File: src/rtl/pea_ctrl.sv
// pea_ctrl: loop sequencer for the 3x3 PE array (weights, ifmap rows, psum strobes)
module pea_ctrl #(
  parameter int unsigned CNT_WIDTH = 8,
  parameter int unsigned PE_LAT    = 2
) (
  input  logic                 clk,
  input  logic                 rstn,
  input  logic                 start,
  input  logic                 cfg_stride,
  input  logic [CNT_WIDTH-1:0] cfg_oh,
  input  logic [CNT_WIDTH-1:0] cfg_ic,
  input  logic [CNT_WIDTH-1:0] cfg_oc,
  input  logic                 wgt_vld,
  input  logic                 ifm_vld,
  output logic                 busy,
  output logic                 done,
  output logic                 stride,
  output logic                 wgt_read,
  output logic                 ifm_read,
  output logic                 pvalid,
  output logic                 ic_done,
  output logic                 oc_done
);

  localparam logic [2:0] S_IDLE    = 3'd0;
  localparam logic [2:0] S_LD_WGT  = 3'd1;
  localparam logic [2:0] S_COMPUTE = 3'd2;
  localparam logic [2:0] S_DRAIN   = 3'd3;
  localparam logic [2:0] S_DONE    = 3'd4;

  localparam int unsigned DRN_W = (PE_LAT > 1) ? $clog2(PE_LAT) : 1;
  localparam logic [DRN_W-1:0] DRN_LAST = DRN_W'(PE_LAT - 1);

  logic [2:0]           r_state;
  logic [2:0]           w_next_state;
  logic                 r_stride;
  logic [CNT_WIDTH-1:0] r_oh_max;
  logic [CNT_WIDTH-1:0] r_ic_max;
  logic [CNT_WIDTH-1:0] r_oc_max;
  logic [CNT_WIDTH-1:0] r_row_cnt;
  logic [CNT_WIDTH-1:0] r_ic_cnt;
  logic [CNT_WIDTH-1:0] r_oc_cnt;
  logic [1:0]           r_beat_cnt;
  logic [DRN_W-1:0]     r_drain_cnt;
  logic [PE_LAT-1:0]    r_win_dl;
  logic [PE_LAT-1:0]    r_last_dl;
  logic [PE_LAT-1:0]    r_ocl_dl;

  logic       w_wgt_read;
  logic       w_ifm_read;
  logic       w_win;
  logic       w_last;
  logic       w_ocl;
  logic [1:0] w_beat_last;
  logic       w_drain_end;
  logic       w_ic_wrap;
  logic       w_oc_wrap;

  // Zero-length loop config is treated as a single iteration
  function automatic logic [CNT_WIDTH-1:0] f_max(input logic [CNT_WIDTH-1:0] v);
    return (v == '0) ? '0 : v - CNT_WIDTH'(1);
  endfunction

  // Row 0 fills the 3-row window; later rows slide by the stride
  assign w_beat_last = (r_row_cnt == '0) ? 2'd2 : (r_stride ? 2'd1 : 2'd0);
  assign w_drain_end = (r_drain_cnt == DRN_LAST);
  assign w_ic_wrap   = (r_ic_cnt == r_ic_max);
  assign w_oc_wrap   = (r_oc_cnt == r_oc_max);

  // State register
  always_ff @(posedge clk or negedge rstn) begin
    if (!rstn) r_state <= S_IDLE;
    else       r_state <= w_next_state;
  end

  // Next-state and beat strobes
  always_comb begin
    w_next_state = r_state;
    w_wgt_read   = 1'b0;
    w_ifm_read   = 1'b0;
    w_win        = 1'b0;
    w_last       = 1'b0;
    w_ocl        = 1'b0;
    case (r_state)
      S_IDLE: begin
        if (start) w_next_state = S_LD_WGT;
      end
      S_LD_WGT: begin
        w_wgt_read = wgt_vld;
        if (wgt_vld && (r_beat_cnt == 2'd2)) w_next_state = S_COMPUTE;
      end
      S_COMPUTE: begin
        w_ifm_read = ifm_vld;
        if (ifm_vld && (r_beat_cnt == w_beat_last)) begin
          w_win = 1'b1;
          if (r_row_cnt == r_oh_max) begin
            w_last       = 1'b1;
            w_ocl        = w_ic_wrap;
            w_next_state = S_DRAIN;
          end
        end
      end
      S_DRAIN: begin
        if (w_drain_end) w_next_state = (w_ic_wrap && w_oc_wrap) ? S_DONE : S_LD_WGT;
      end
      S_DONE: begin
        w_next_state = S_IDLE;
      end
      default: begin
        w_next_state = S_IDLE;
      end
    endcase
  end

  // Config latch and loop counters
  always_ff @(posedge clk or negedge rstn) begin
    if (!rstn) begin
      r_stride    <= 1'b0;
      r_oh_max    <= '0;
      r_ic_max    <= '0;
      r_oc_max    <= '0;
      r_row_cnt   <= '0;
      r_ic_cnt    <= '0;
      r_oc_cnt    <= '0;
      r_beat_cnt  <= '0;
      r_drain_cnt <= '0;
    end else begin
      case (r_state)
        S_IDLE: begin
          if (start) begin
            r_stride    <= cfg_stride;
            r_oh_max    <= f_max(cfg_oh);
            r_ic_max    <= f_max(cfg_ic);
            r_oc_max    <= f_max(cfg_oc);
            r_row_cnt   <= '0;
            r_ic_cnt    <= '0;
            r_oc_cnt    <= '0;
            r_beat_cnt  <= '0;
            r_drain_cnt <= '0;
          end
        end
        S_LD_WGT: begin
          if (wgt_vld) begin
            if (r_beat_cnt == 2'd2) begin
              r_beat_cnt <= '0;
              r_row_cnt  <= '0;
            end else begin
              r_beat_cnt <= r_beat_cnt + 2'd1;
            end
          end
        end
        S_COMPUTE: begin
          r_drain_cnt <= '0;
          if (ifm_vld) begin
            if (r_beat_cnt == w_beat_last) begin
              r_beat_cnt <= '0;
              r_row_cnt  <= r_row_cnt + CNT_WIDTH'(1);
            end else begin
              r_beat_cnt <= r_beat_cnt + 2'd1;
            end
          end
        end
        S_DRAIN: begin
          if (w_drain_end) begin
            r_drain_cnt <= '0;
            if (w_ic_wrap) begin
              r_ic_cnt <= '0;
              if (!w_oc_wrap) r_oc_cnt <= r_oc_cnt + CNT_WIDTH'(1);
            end else begin
              r_ic_cnt <= r_ic_cnt + CNT_WIDTH'(1);
            end
          end else begin
            r_drain_cnt <= r_drain_cnt + DRN_W'(1);
          end
        end
        default: begin
        end
      endcase
    end
  end

  // PE latency delay line; free-running so stalls never delay queued strobes
  always_ff @(posedge clk or negedge rstn) begin
    if (!rstn) begin
      r_win_dl  <= '0;
      r_last_dl <= '0;
      r_ocl_dl  <= '0;
    end else begin
      r_win_dl  <= (r_win_dl << 1)  | PE_LAT'(w_win);
      r_last_dl <= (r_last_dl << 1) | PE_LAT'(w_last);
      r_ocl_dl  <= (r_ocl_dl << 1)  | PE_LAT'(w_ocl);
    end
  end

  assign busy     = (r_state != S_IDLE);
  assign done     = (r_state == S_DONE);
  assign stride   = r_stride;
  assign wgt_read = w_wgt_read;
  assign ifm_read = w_ifm_read;
  assign pvalid   = r_win_dl[PE_LAT-1];
  assign ic_done  = r_last_dl[PE_LAT-1];
  assign oc_done  = r_ocl_dl[PE_LAT-1];

endmodule

File: config.mk
export PLATFORM = ihp-sg13g2
export DESIGN_NAME = pea_ctrl
export DESIGN_NICKNAME = d
export VERILOG_FILES = /design/src/rtl/pea_ctrl.sv
export SDC_FILE = /design/constraint.sdc
export NUM_CORES = 1
export LEC_CHECK = 0
export ABC_AREA = 1
export CORE_UTILIZATION = 45
export CTS_CLUSTER_SIZE = 5
export DETAILED_ROUTE_END_ITERATION = 6
export DONT_BUFFER_PORTS = 1
export PLACE_DENSITY_LB_ADDON = 0.05
export SYNTH_ARGS = -nofsm -noshare
export SYNTH_HDL_FRONTEND = slang
export SYNTH_SLANG_ARGS = --single-unit
File: constraint.sdc
create_clock -name clk -period 1.7 [get_ports clk]
set_clock_uncertainty 0.2 [all_clocks]
set_input_delay 0.085 -clock clk [delete_from_list [all_inputs] [get_ports clk]]
set_output_delay 0.085 -clock clk [all_outputs]
set_load 0.005 [all_outputs]
==> summary.md, run 1 <==
| Metric | Value |
|---|---|
| Residual DRC | 0 |
| Endpoints failing hold | 0 |
| Routed vias | 2804 |
| CP arrival | 1.64 ns |
| Drt first pass iters | 4 |
| Fill cell count | 741 |
| Power, Total | 0.00512 W |
| Ys flop type | dfrbpq_1 |
| Depth of the CTS H-tree | 4 |
| Yosys cell types | 29 |
| Pin count of the biggest net entering global routing | 62 |
| Critical path endpoint category | flip-flop |
| Setup WS post-layout | 0.0689 ns |
| Final Wtd Congestion | 0.518 |
| Total grt overflow | 0 |
| Max-fanout violation count | 2 |
| CTS sink cnt | 61 |
| Worst slack, placed | 0.211 ns |
| Tapcell Cnt | 0 |
| Maxcap violations | 0 |
| Crit path launch type | input port |
| Final Cell Area | 7450 µm² |
| Crit Path Category | input port to flip-flop |
| Clock Tree Root | buf_4 |
| Later-pin clock latency in the skew report | 0.33 ns |
| CP max stage cell | dlygate4sd3_1 |
| Synth area leaders | dfrbpq_1 48%, nand2_1 10%, nor2_1 6.0% |
| Final worst path period need | 1.63 ns |
| Status | complete, but fails checks |
| Final TNS setup | 0 ns |
| Initial Utilization | 46.9% |
| Cell area after synthesis | 6260 µm² |
| Seq/Total Area, Yosys | 47.7% |
| Area grow syn2layout | 19.0% |
| Share of cells above drive strength 1 | 6.67% |
| CP top delay family | buffers and inverters |
| CP Cell Sequence | dlygate4sd3_1 -> nor2_1 -> nand3_1 -> or2_1 -> nor2_1 -> nor2b_1 -> dlygate4sd3_1 -> a21oi_1 -> o21ai_1 |
| Post-synthesis cell count | 437 |
| Initial antenna violation count | 0 |
| Vias/cell | 5.50 |
| DP Area | 6290 µm² |
| Vias in the first global route | 2955 |
| WL/cell | 20.9 µm |
| CP peak stage delay | 0.42 ns |
| Reg clk slew, reported paths | 0.03 ns |
| YS warnings | 1 |
| Final core utilization | 55.9% |
| Max-slew violation count | 0 |
| Count leader, synth | nand2_1 |
| Leakage Power | 412 nW |
| Fin crit share | 95.9% |
| Most frequent cells after synthesis | 87 x nand2_1, 61 x dfrbpq_1, 52 x nor2_1, 45 x inv_1, 34 x o21ai_1 |
| Pwr dens | 687 nW/µm² |
| Nets | 539 |
| Antenna viol nets, final | 0 |
| Cell taking the most area after synthesis | dfrbpq_1 |
| Die X | 153 µm |
| RSZ-0062 raised after global routing | no |
| Syn Nets | 467 |
| Failing checks | fanout limit |
| # setup viols final | 0 |
| Crit path buffers/inverters | 2 |
| Slew HR | 91.7% |
| Core area | 13300 µm² |
| TritonCTS clock tree | built |
| Post-DP HPWL | 7670 µm |
| Avg Inst Size Synth | 14.3 µm² |
| Worst-Margin Slew | 0.208 ns |
| # IOs | 38 |
| Initial drt markers | 170 |
| Tightest Hold Check Type | input port to output pin |
| WL Metal2 | 5720 µm |
| Longest Clk Path Bufs | 2 |
| CP Max Fanout | 3 |
| TritonCTS Buffers | 17 |
| Metal3 wire len | 4820 µm |
| FMAX | 0.613 GHz |
| GRT Total Usage | 6.60% |
| WL Metal4 | 133 µm |
| FF+latch area | 2990 µm² |
| Global-route wire length before repair | 17800 µm |
| Total die area | 23400 µm² |
| Final WL | 10700 µm |
| Site Rows | 30 |
| Die H | 153 µm |
| Multi-input gate area | 2920 µm² |
| Flops & latches, synth | 61 |
| Yosys top cell area share | 47.7% |
| Peak VDD IR | 8700 µV |
| ANT cells | 0 |
| Crit path required time | 1.71 ns |
| # port buffers | 0 |
==> metrics by stage <==
stage                     hold slack, ns  cells
after floorplan                  -0.0180    437
after global placement           -0.0148    444
after detailed placement         -0.0158    444
after CTS                         -0.333    505
after global routing              0.0399    510
final                             0.0363    510
==> cells by family (layout without fill, tap and decap cells) <==
kind of cell    Yosys count  count (layout)  share of synthesized area, %
buf+inv                  55             128                          5.54
xor+xnor                 38              38                          8.81
compound gates           53              53                          8.03
simple gates            230             230                          29.9
flops                    61              61                          47.7
==> registers in the layout, summed over array words and instances, names as in the netlist <==
signal	count
r_oc_cnt	8
r_ic_cnt	8
r_ic_max	8
r_state	3
r_last_dl	2
r_oh_max	8
r_oc_max	8
r_win_dl	2
r_drain_cnt	1
r_beat_cnt	2
stride	1
r_ocl_dl	2
r_row_cnt	8
==> routing by layer <==
metal   vias to the layer above  share of wire [%]  global-route usage [%]
Metal5                        -                  0                       0
Metal4                        0                1.2                       0
Metal3                       27                 45                    10.7
Metal2                     1202                 54                    16.3
Metal1                     1575                  -                       -
==> final timing paths <==
| kind | from | end | slack [ns] | cells past startpoint |
|---|---|---|---|---|
| setup reg to reg | r_state[0]$_DFFE_PN0P_ | r_ic_max[0]$_DFFE_PN0P_ | 0.13 | 7 |
| hold reg to reg | r_oc_max[0]$_DFFE_PN0P_ | r_oc_max[0]$_DFFE_PN0P_ | 0.10 | 2 |
| max in group asynchronous | rstn | r_beat_cnt[1]$_DFFE_PN0P_ | 1.01 | 2 |
| setup / recovery | cfg_oh[0] | r_oh_max[6]$_DFFE_PN0P_ | 0.07 | 9 |
| hold / removal | wgt_vld | wgt_read | 0.04 | 1 |
| min in group asynchronous | rstn | r_oc_max[2]$_DFFE_PN0P_ | 0.25 | 2 |
==> cells in the final DEF, fill, tap and decap left out <==
cell | netlist | layout
nand2_1 | 87 | 87
dfrbpq_1 | 61 | 60
nor2_1 | 52 | 52
inv_1 | 45 | 48
dlygate4sd3_1 | 0 | 42
o21ai_1 | 34 | 34
nand3_1 | 26 | 26
xnor2_1 | 25 | 25
nor3_1 | 19 | 19
buf_8 | 1 | 16
nor2b_1 | 15 | 15
buf_1 | 4 | 15
nand2b_1 | 14 | 14
a21oi_1 | 13 | 13
xor2_1 | 13 | 13
or2_1 | 4 | 4
nor2_2 | 3 | 3
nand2_2 | 3 | 3
nand3b_1 | 3 | 3
inv_2 | 2 | 2
a22oi_1 | 2 | 2
a21oi_2 | 2 | 2
a21o_1 | 2 | 2
buf_2 | 1 | 2
nor3_2 | 1 | 1
inv_4 | 1 | 1
and2_1 | 1 | 1
nor2b_2 | 1 | 1
and3_1 | 1 | 1
buf_4 | 1 | 1
buf_16 | 0 | 1
dfrbpq_2 | 0 | 1
==> cell type report <==
type	instances	area share, %
inverter	48	3.63
clock buffer	17	5.26
sequential	61	40.1
clock inverter	3	0.219
timing repair buffer	60	11.5
multi-input combinational	321	39.3
==> report_power, final <==
part	switching (W)	internal, W
combinational	0.000709	0.000581
sequential	0.000201	0.00251
clock	0.000400	0.000713
total	0.00131	0.00381
==> timing repair <==
action	4_1_cts	5_1_grt
hold buffers	41	2
endpoints found under the hold margin	101	61
gates resized for setup	0	3
setup buffers	0	3
endpoints found under the setup margin	0	5
No activity file was read; power rests on OpenSTA's default activity.
==> run 2: changes to the inputs <==
- CAP_MARGIN: default -> 15
- CORE_ASPECT_RATIO: default -> 0.6
==> run 2 against run 1 <==
  * The run ends with hold timing, fanout limit unresolved
  * Critical path depth unchanged
  * Core utilization grew 3.2 points
  * Via count increased by 3.5%
  * Global-route usage barely moved
  * Sequential power about the same
  * Sequential share of layout area down 1.8 points
  * Combinational power is essentially flat
  * Total power up 17%
  * Wire length grew 2.9%
  * Largest cell class unchanged
  * Largest power group unchanged
==> summary.md, run 2 (synthesis results as in run 1) <==
| Metric | Value |
|---|---|
| Status | complete, but fails checks |
| Failing checks | hold timing, fanout limit |
| Slew HR | 91.4% (-0.28 points) |
| Die H | 126 µm (-17%) |
| Vias/cell | 5.69 (+3.5%) |
| CTS sink cnt | 61 (unchanged) |
| Longest Clk Path Bufs | 2 (unchanged) |
| FMAX | 0.602 GHz (-1.8%) |
| Vias in the first global route | 3044 (+3.0%) |
| Finished Layout Cells | 510 (unchanged) |
| # port buffers | 0 (unchanged) |
| Initial Utilization | 47.5% (+0.53 points) |
| Initial drt markers | 148 (-13%) |
| Initial antenna violation count | 0 (unchanged) |
| TritonCTS Buffers | 17 (unchanged) |
| Critical path endpoint category | flip-flop |
| Maxcap violations | 0 (unchanged) |
| Max-slew violation count | 0 (unchanged) |
| Crit path launch type | input port |
| Fin crit share | 97.7% (+1.8 points) |
| Hold Slack | -0.00140 ns (-0.0377 ns) |
| Worst-Margin Slew | 0.215 ns (+0.00693 ns) |
| Total grt overflow | 0 (unchanged) |
| Share of cells above drive strength 1 | 7.06% (+0.39 points) |
| Routed vias | 2902 (+3.5%) |
| Depth of the CTS H-tree | 4 (unchanged) |
| Final worst path period need | 1.66 ns (+0.0302 ns) |
| Site Rows | 23 (-23%) |
| # setup viols final | 0 (unchanged) |
| Endpoints failing hold | 1 (+1) |
| Peak VDD IR | 37700 µV (+330%) |
| Fill cell count | 674 (-9.0%) |
| Tapcell Cnt | 0 (unchanged) |
| CP arrival | 1.63 ns (about the same) |
| Reg clk slew, reported paths | 0.03 ns (about the same) |
| WL Metal4 | 162 µm (+22%) |
| Nets | 539 (unchanged) |
| Final core utilization | 59.1% (+3.2 points) |
| # IOs | 38 (unchanged) |
| Total die area | 23700 µm² (+1.2%) |
| Critical path launch point | cfg_oh[0] |
| Drt first pass iters | 4 (unchanged) |
| Die X | 187 µm (+22%) |
| CP top delay family | buffers and inverters |
| Metal3 wire len | 5820 µm (+21%) |
| CP max stage cell | dlygate4sd3_1 |
| Crit path buffers/inverters | 2 (unchanged) |
| TritonCTS clock tree | built |
| Post-DP HPWL | 8010 µm (+4.4%) |
| Residual DRC | 0 (unchanged) |
| Core area | 13200 µm² (-1.1%) |
| Final Wtd Congestion | 0.508 (-2.0%) |
| CP Cell Sequence | dlygate4sd3_1 -> nor2_1 -> nand3_1 -> or2_1 -> nor2_1 -> nor2b_1 -> dlygate4sd3_1 -> a21oi_1 -> o21ai_1 |
| WL/cell | 21.5 µm (+2.9%) |
| WL Metal2 | 5000 µm (-13%) |
| Tightest Hold Check Type | flip-flop to flip-flop |
| Antenna viol nets, final | 0 (unchanged) |
| GRT Total Usage | 6.60% (about the same) |
| ANT cells | 0 (unchanged) |
| CP peak stage delay | 0.40 ns (-0.02 ns) |
| DP Area | 6280 µm² (about the same) |
| Max-fanout violation count | 2 (unchanged) |
| Most common cell after layout, fill and taps aside | nand2_1 |
| Crit Path Category | input port to flip-flop |
| Final Cell Area | 7790 µm² (+4.5%) |
| Pwr dens | 766 nW/µm² (+12%) |
| Most frequent cells in the layout | 86 x nand2_1, 61 x dfrbpq_1, 52 x nor2_1 |
| Pin count of the biggest net entering global routing | 62 (unchanged) |
| FF-to-FF Start | r_row_cnt[0]$_DFFE_PN0P_ |
| Placed cells | 443 (-0.23%) |
| CP Max Fanout | 3 (unchanged) |
| Clock Tree Root | buf_8 |
| Later-pin clock latency in the skew report | 0.30 ns (-0.03 ns) |
| Crit path required time | 1.67 ns (-0.04 ns) |
| Leakage Power | 399 nW (-3.0%) |
| Setup WS post-layout | 0.0387 ns (-0.0302 ns) |
| Area grow syn2layout | 24.4% |
| Final WL | 11000 µm (+2.9%) |
| Min-Delay Startpoint | r_ocl_dl[0]$_DFF_PN0_ |
| Global-route wire length before repair | 17800 µm (unchanged) |
| Worst slack, placed | 0.107 ns (-0.104 ns) |
==> run 2: cell count changes in the layout (fill, tap and decap cells not counted), sizes merged <==
cell and change:
buf +3, dlygate4sd3 -3
==> run 2: final cells by class <==
type | instances | area (µm²) | area share [%]
clock buffer | 17 | 749 | 9.62
multi-input combinational | 321 | 2930 | 37.6
clock inverter | 3 | 16.3 | 0.210
timing repair buffer | 60 | 835 | 10.7
inverter | 48 | 270 | 3.47
sequential | 61 | 2990 | 38.4
==> run 2: final timing paths <==
kind,to,slack (ns),cells after the start
worst min register to register,r_ocl_dl[1]$_DFF_PN0_,-0.001,0
worst max register to register,r_row_cnt[6]$_DFFE_PN0P_,0.12,10
worst max-delay path,r_oh_max[6]$_DFFE_PN0P_,0.04,9
min in group asynchronous,r_oc_max[4]$_DFFE_PN0P_,0.27,2
worst min-delay path,r_ocl_dl[1]$_DFF_PN0_,-0.001,0
max in group asynchronous,r_oc_cnt[1]$_DFFE_PN0P_,0.96,2
==> run 2: layer usage <==
layer   up-vias  global-route usage [%]  part of all wire (%)
Metal1     1578                       -                     -
Metal2     1291                    13.8                    46
Metal4        2                       0                   1.5
Metal3       31                    12.6                    53
Metal5        -                       0                 0.046
==> run 2: timing repair <==
action	4_1_cts	5_1_grt
setup endpoints to repair	0	11
resized for setup	0	4
endpoints found under the hold margin	99	61
setup buffers	0	7
hold buffers	38	2
==> run 2: worst register-to-register path, stage delays in order, from the launching register on <==
cell and delay [ns]:
dfrbpq_1 0.22, nor2_1 0.10, nand2_1 0.12, nor2_1 0.11, nor2_1 0.06, nor2_1 0.10
nand2_1 0.07, nand2_1 0.08, nand2_2 0.12, buf_1 0.16, o21ai_1 0.11
==> run 2: where the power goes <==
group / internal [W] / switching (W)
combinational: 0.000581 / 0.000743
clock: 0.00141 / 0.000526
sequential: 0.00251 / 0.000192
==> run 2: metrics by stage <==
step | power (W) | TNS (ns)
6_report | 0.00596 | 0
2_1_floorplan | 0.00363 | 0
5_1_grt | 0.00627 | -0.00115
4_1_cts | 0.00595 | 0
3_5_place_dp | 0.00391 | 0
3_3_place_gp | 0.00391 | 0
==> run 3: changes to the inputs <==
- CELL_PAD_IN_SITES_DETAIL_PLACEMENT: default -> 2
- CELL_PAD_IN_SITES_GLOBAL_PLACEMENT: default -> 2
- CORE_UTILIZATION: 45 -> 40
==> run 3 against run 2 <==
  * Highest routed layer is now Metal4
  * The run still ends with hold timing, fanout limit unresolved
  * Clock power hardly changed
  * Via count grew 5.0%
  * Sequential share of layout area fell by 0.48 points
  * Non-clock buffer count is 12 higher
  * Cell area grew 1.3%
  * Combinational power is 14% higher
  * First-iteration DRC count down 18%
  * Setup slack better by 0.046 ns
  * Critical endpoint unchanged
==> summary.md, run 3 (synthesis results as in run 1) <==
| Metric | Value |
|---|---|
| Status | complete, but fails checks |
| Failing checks | hold timing, fanout limit |
| Routed vias | 3048 (+5.0%) |
| R2r setup slk | 0.13 ns (about the same) |
| CP Max Fanout | 3 (unchanged) |
| Core area | 15200 µm² (+15%) |
| Hold path cells | 0 (unchanged) |
| Total die area | 25900 µm² (+9.5%) |
| Final Wtd Congestion | 0.524 (+3.2%) |
| Longest Clk Path Bufs | 2 (unchanged) |
| CP peak stage delay | 0.43 ns (+0.03 ns) |
| Min-Delay Startpoint | r_win_dl[0]$_DFF_PN0_ |
| Worst-Margin Slew | 0.228 ns (+0.0129 ns) |
| Vias/cell | 5.84 (+2.6%) |
| R2R depth | 10 (unchanged) |
| Antenna viol nets, final | 0 (unchanged) |
| CP max stage cell | dlygate4sd3_1 |
| Clock Tree Root | buf_8 |
| Critical path endpoint category | flip-flop |
| Endpoints failing hold | 1 (unchanged) |
| Depth of the CTS H-tree | 4 (unchanged) |
| Crit path required time | 1.67 ns (about the same) |
| Worst r2r dst | r_row_cnt[4]$_DFFE_PN0P_ |
| Most common cell after layout, fill and taps aside | nand2_1 |
| Crit path launch type | input port |
| Site Rows | 25 (+8.7%) |
| # port buffers | 0 (unchanged) |
| WHS Endpoint | r_win_dl[1]$_DFF_PN0_ |
| Initial antenna violation count | 0 (unchanged) |
| Pwr dens | 785 nW/µm² (+2.5%) |
| Initial drt markers | 121 (-18%) |
| Post-DP HPWL | 9870 µm (+23%) |
| Nets | 551 (+2.2%) |
| Final WL | 14300 µm (+30%) |
| Area grow syn2layout | 26.0% |
| CP Cell Sequence | dlygate4sd3_1 -> nor2_2 -> nand3_1 -> or2_1 -> nor2_1 -> nor2b_1 -> dlygate4sd3_1 -> a21oi_1 -> o21ai_1 |
| ANT cells | 0 (unchanged) |
| Peak VDD IR | 18500 µV (-51%) |
| FF-to-FF Start | r_row_cnt[1]$_DFFE_PN0P_ |
| Maxcap violations | 0 (unchanged) |
| WL/cell | 27.4 µm (+27%) |
| Tightest Hold Check Type | flip-flop to flip-flop |
| Top cell by count, worst path | dlygate4sd3_1 |
| Leakage Power | 503 nW (+26%) |
| Vias in the first global route | 3506 (+15%) |
| Initial Utilization | 41.2% (-6.3 points) |
| Crit Path Category | input port to flip-flop |
| Pin count of the biggest net entering global routing | 62 (unchanged) |
| Final worst path period need | 1.62 ns (-0.0455 ns) |
| CTS sink cnt | 61 (unchanged) |
| DP Area | 6340 µm² (+0.92%) |
| Slew HR | 90.9% (-0.51 points) |
| Max-slew violation count | 0 (unchanged) |
| Die H | 132 µm (+4.4%) |
| Final core utilization | 51.9% (-7.2 points) |
| FMAX | 0.619 GHz (+2.8%) |
| Setup WS post-layout | 0.0843 ns (+0.0455 ns) |
| Later-pin clock latency in the skew report | 0.30 ns (about the same) |
| CP arrival | 1.58 ns (-0.05 ns) |
| Total grt overflow | 0 (unchanged) |
| Die X | 197 µm (+4.9%) |
| Share of cells above drive strength 1 | 8.24% (+1.2 points) |
| Global-route wire length before repair | 22800 µm (+28%) |
| Residual DRC | 0 (unchanged) |
| Hold Slack | -0.000996 ns (+0.000400 ns) |
| # IOs | 38 (unchanged) |
| Drt first pass iters | 4 (unchanged) |
| Tapcell Cnt | 0 (unchanged) |
| TritonCTS clock tree | built |
| Max-fanout violation count | 2 (unchanged) |
| Final Cell Area | 7890 µm² (+1.3%) |
| GRT Total Usage | 7.70% (+1.1 points) |
| # setup viols final | 0 (unchanged) |
| Reg clk slew, reported paths | 0.03 ns (about the same) |
| Most frequent cells in the layout | 85 x nand2_1, 61 x dfrbpq_1, 50 x nor2_1 |
| Worst slack, placed | 0.0629 ns (-0.0436 ns) |
| TritonCTS Buffers | 17 (unchanged) |
| Fin crit share | 95.0% (-2.7 points) |
[run 3: changes by cell type in the layout (fill, tap and decap cells not counted), sizes merged]
cell	change
dlygate4sd3	-3
buf	+15
[run 3: repair_timing]
| item | 4_1_cts | 5_1_grt |
|---|---|---|
| setup buffers | 0 | 14 |
| gates resized for setup | 0 | 10 |
| hold endpoints to repair | 98 | 61 |
| hold buffers | 35 | 2 |
| endpoints found under the setup margin | 0 | 34 |
[run 3: through the flow]
step | power (W) | TNS, ns | std cells
floorplan | 0.00363 | 0 | 437
global placement | 0.00396 | 0 | 451
detailed placement | 0.00401 | 0 | 451
CTS | 0.00606 | 0 | 506
global route | 0.00653 | -0.244 | 522
finish | 0.00619 | 0 | 522
[run 3: metal layers]
metal   wire, µm  track usage [%]  part of all wire [%]  up-vias
Metal5         0                0                     0        -
Metal4        30                0                  0.21        0
Metal3      6830             13.1                    48       10
Metal2      7460             18.3                    52     1437
Metal1         -                -                     -     1601
[run 3: how the worst max path moves through the flow]
stage / start / end / slack (ns) / cells past startpoint
2_1_floorplan: r_state[0]$_DFFE_PN0P_ / r_oc_cnt[7]$_DFFE_PN0P_ / 0.35 / 11
3_3_place_gp: r_state[0]$_DFFE_PN0P_ / r_oh_max[3]$_DFFE_PN0P_ / 0.08 / 8
3_5_place_dp: r_state[0]$_DFFE_PN0P_ / r_oh_max[3]$_DFFE_PN0P_ / 0.06 / 8
4_1_cts: cfg_oh[0] / r_oh_max[6]$_DFFE_PN0P_ / 0.03 / 9
5_1_grt: r_state[0]$_DFFE_PN0P_ / r_oc_cnt[7]$_DFFE_PN0P_ / -0.04 / 11
6_report: cfg_oh[0] / r_oh_max[6]$_DFFE_PN0P_ / 0.08 / 9
[run 3: worst max-delay path, delay by kind of cell]
family / cells / cell delay [ns]
AOI/OAI and AO/OA: 2 / 0.17
buffers and inverters: 2 / 0.80
and+or+nand+nor: 5 / 0.52
[run 3: layout make-up]
| type | count | area, µm² |
|---|---|---|
| clock buffers | 17 | 749 |
| clock inverters | 3 | 16.3 |
| fillers | 951 | 7310 |
| inverters | 48 | 270 |
| multi-input cells | 321 | 2950 |
| flip-flops and latches | 61 | 2990 |
| repair buffers | 72 | 914 |
[run 3: report_power, final]
group	switching, W	internal (W)
registers	0.000198	0.00251
logic	0.000882	0.000630
clock network	0.000554	0.00141
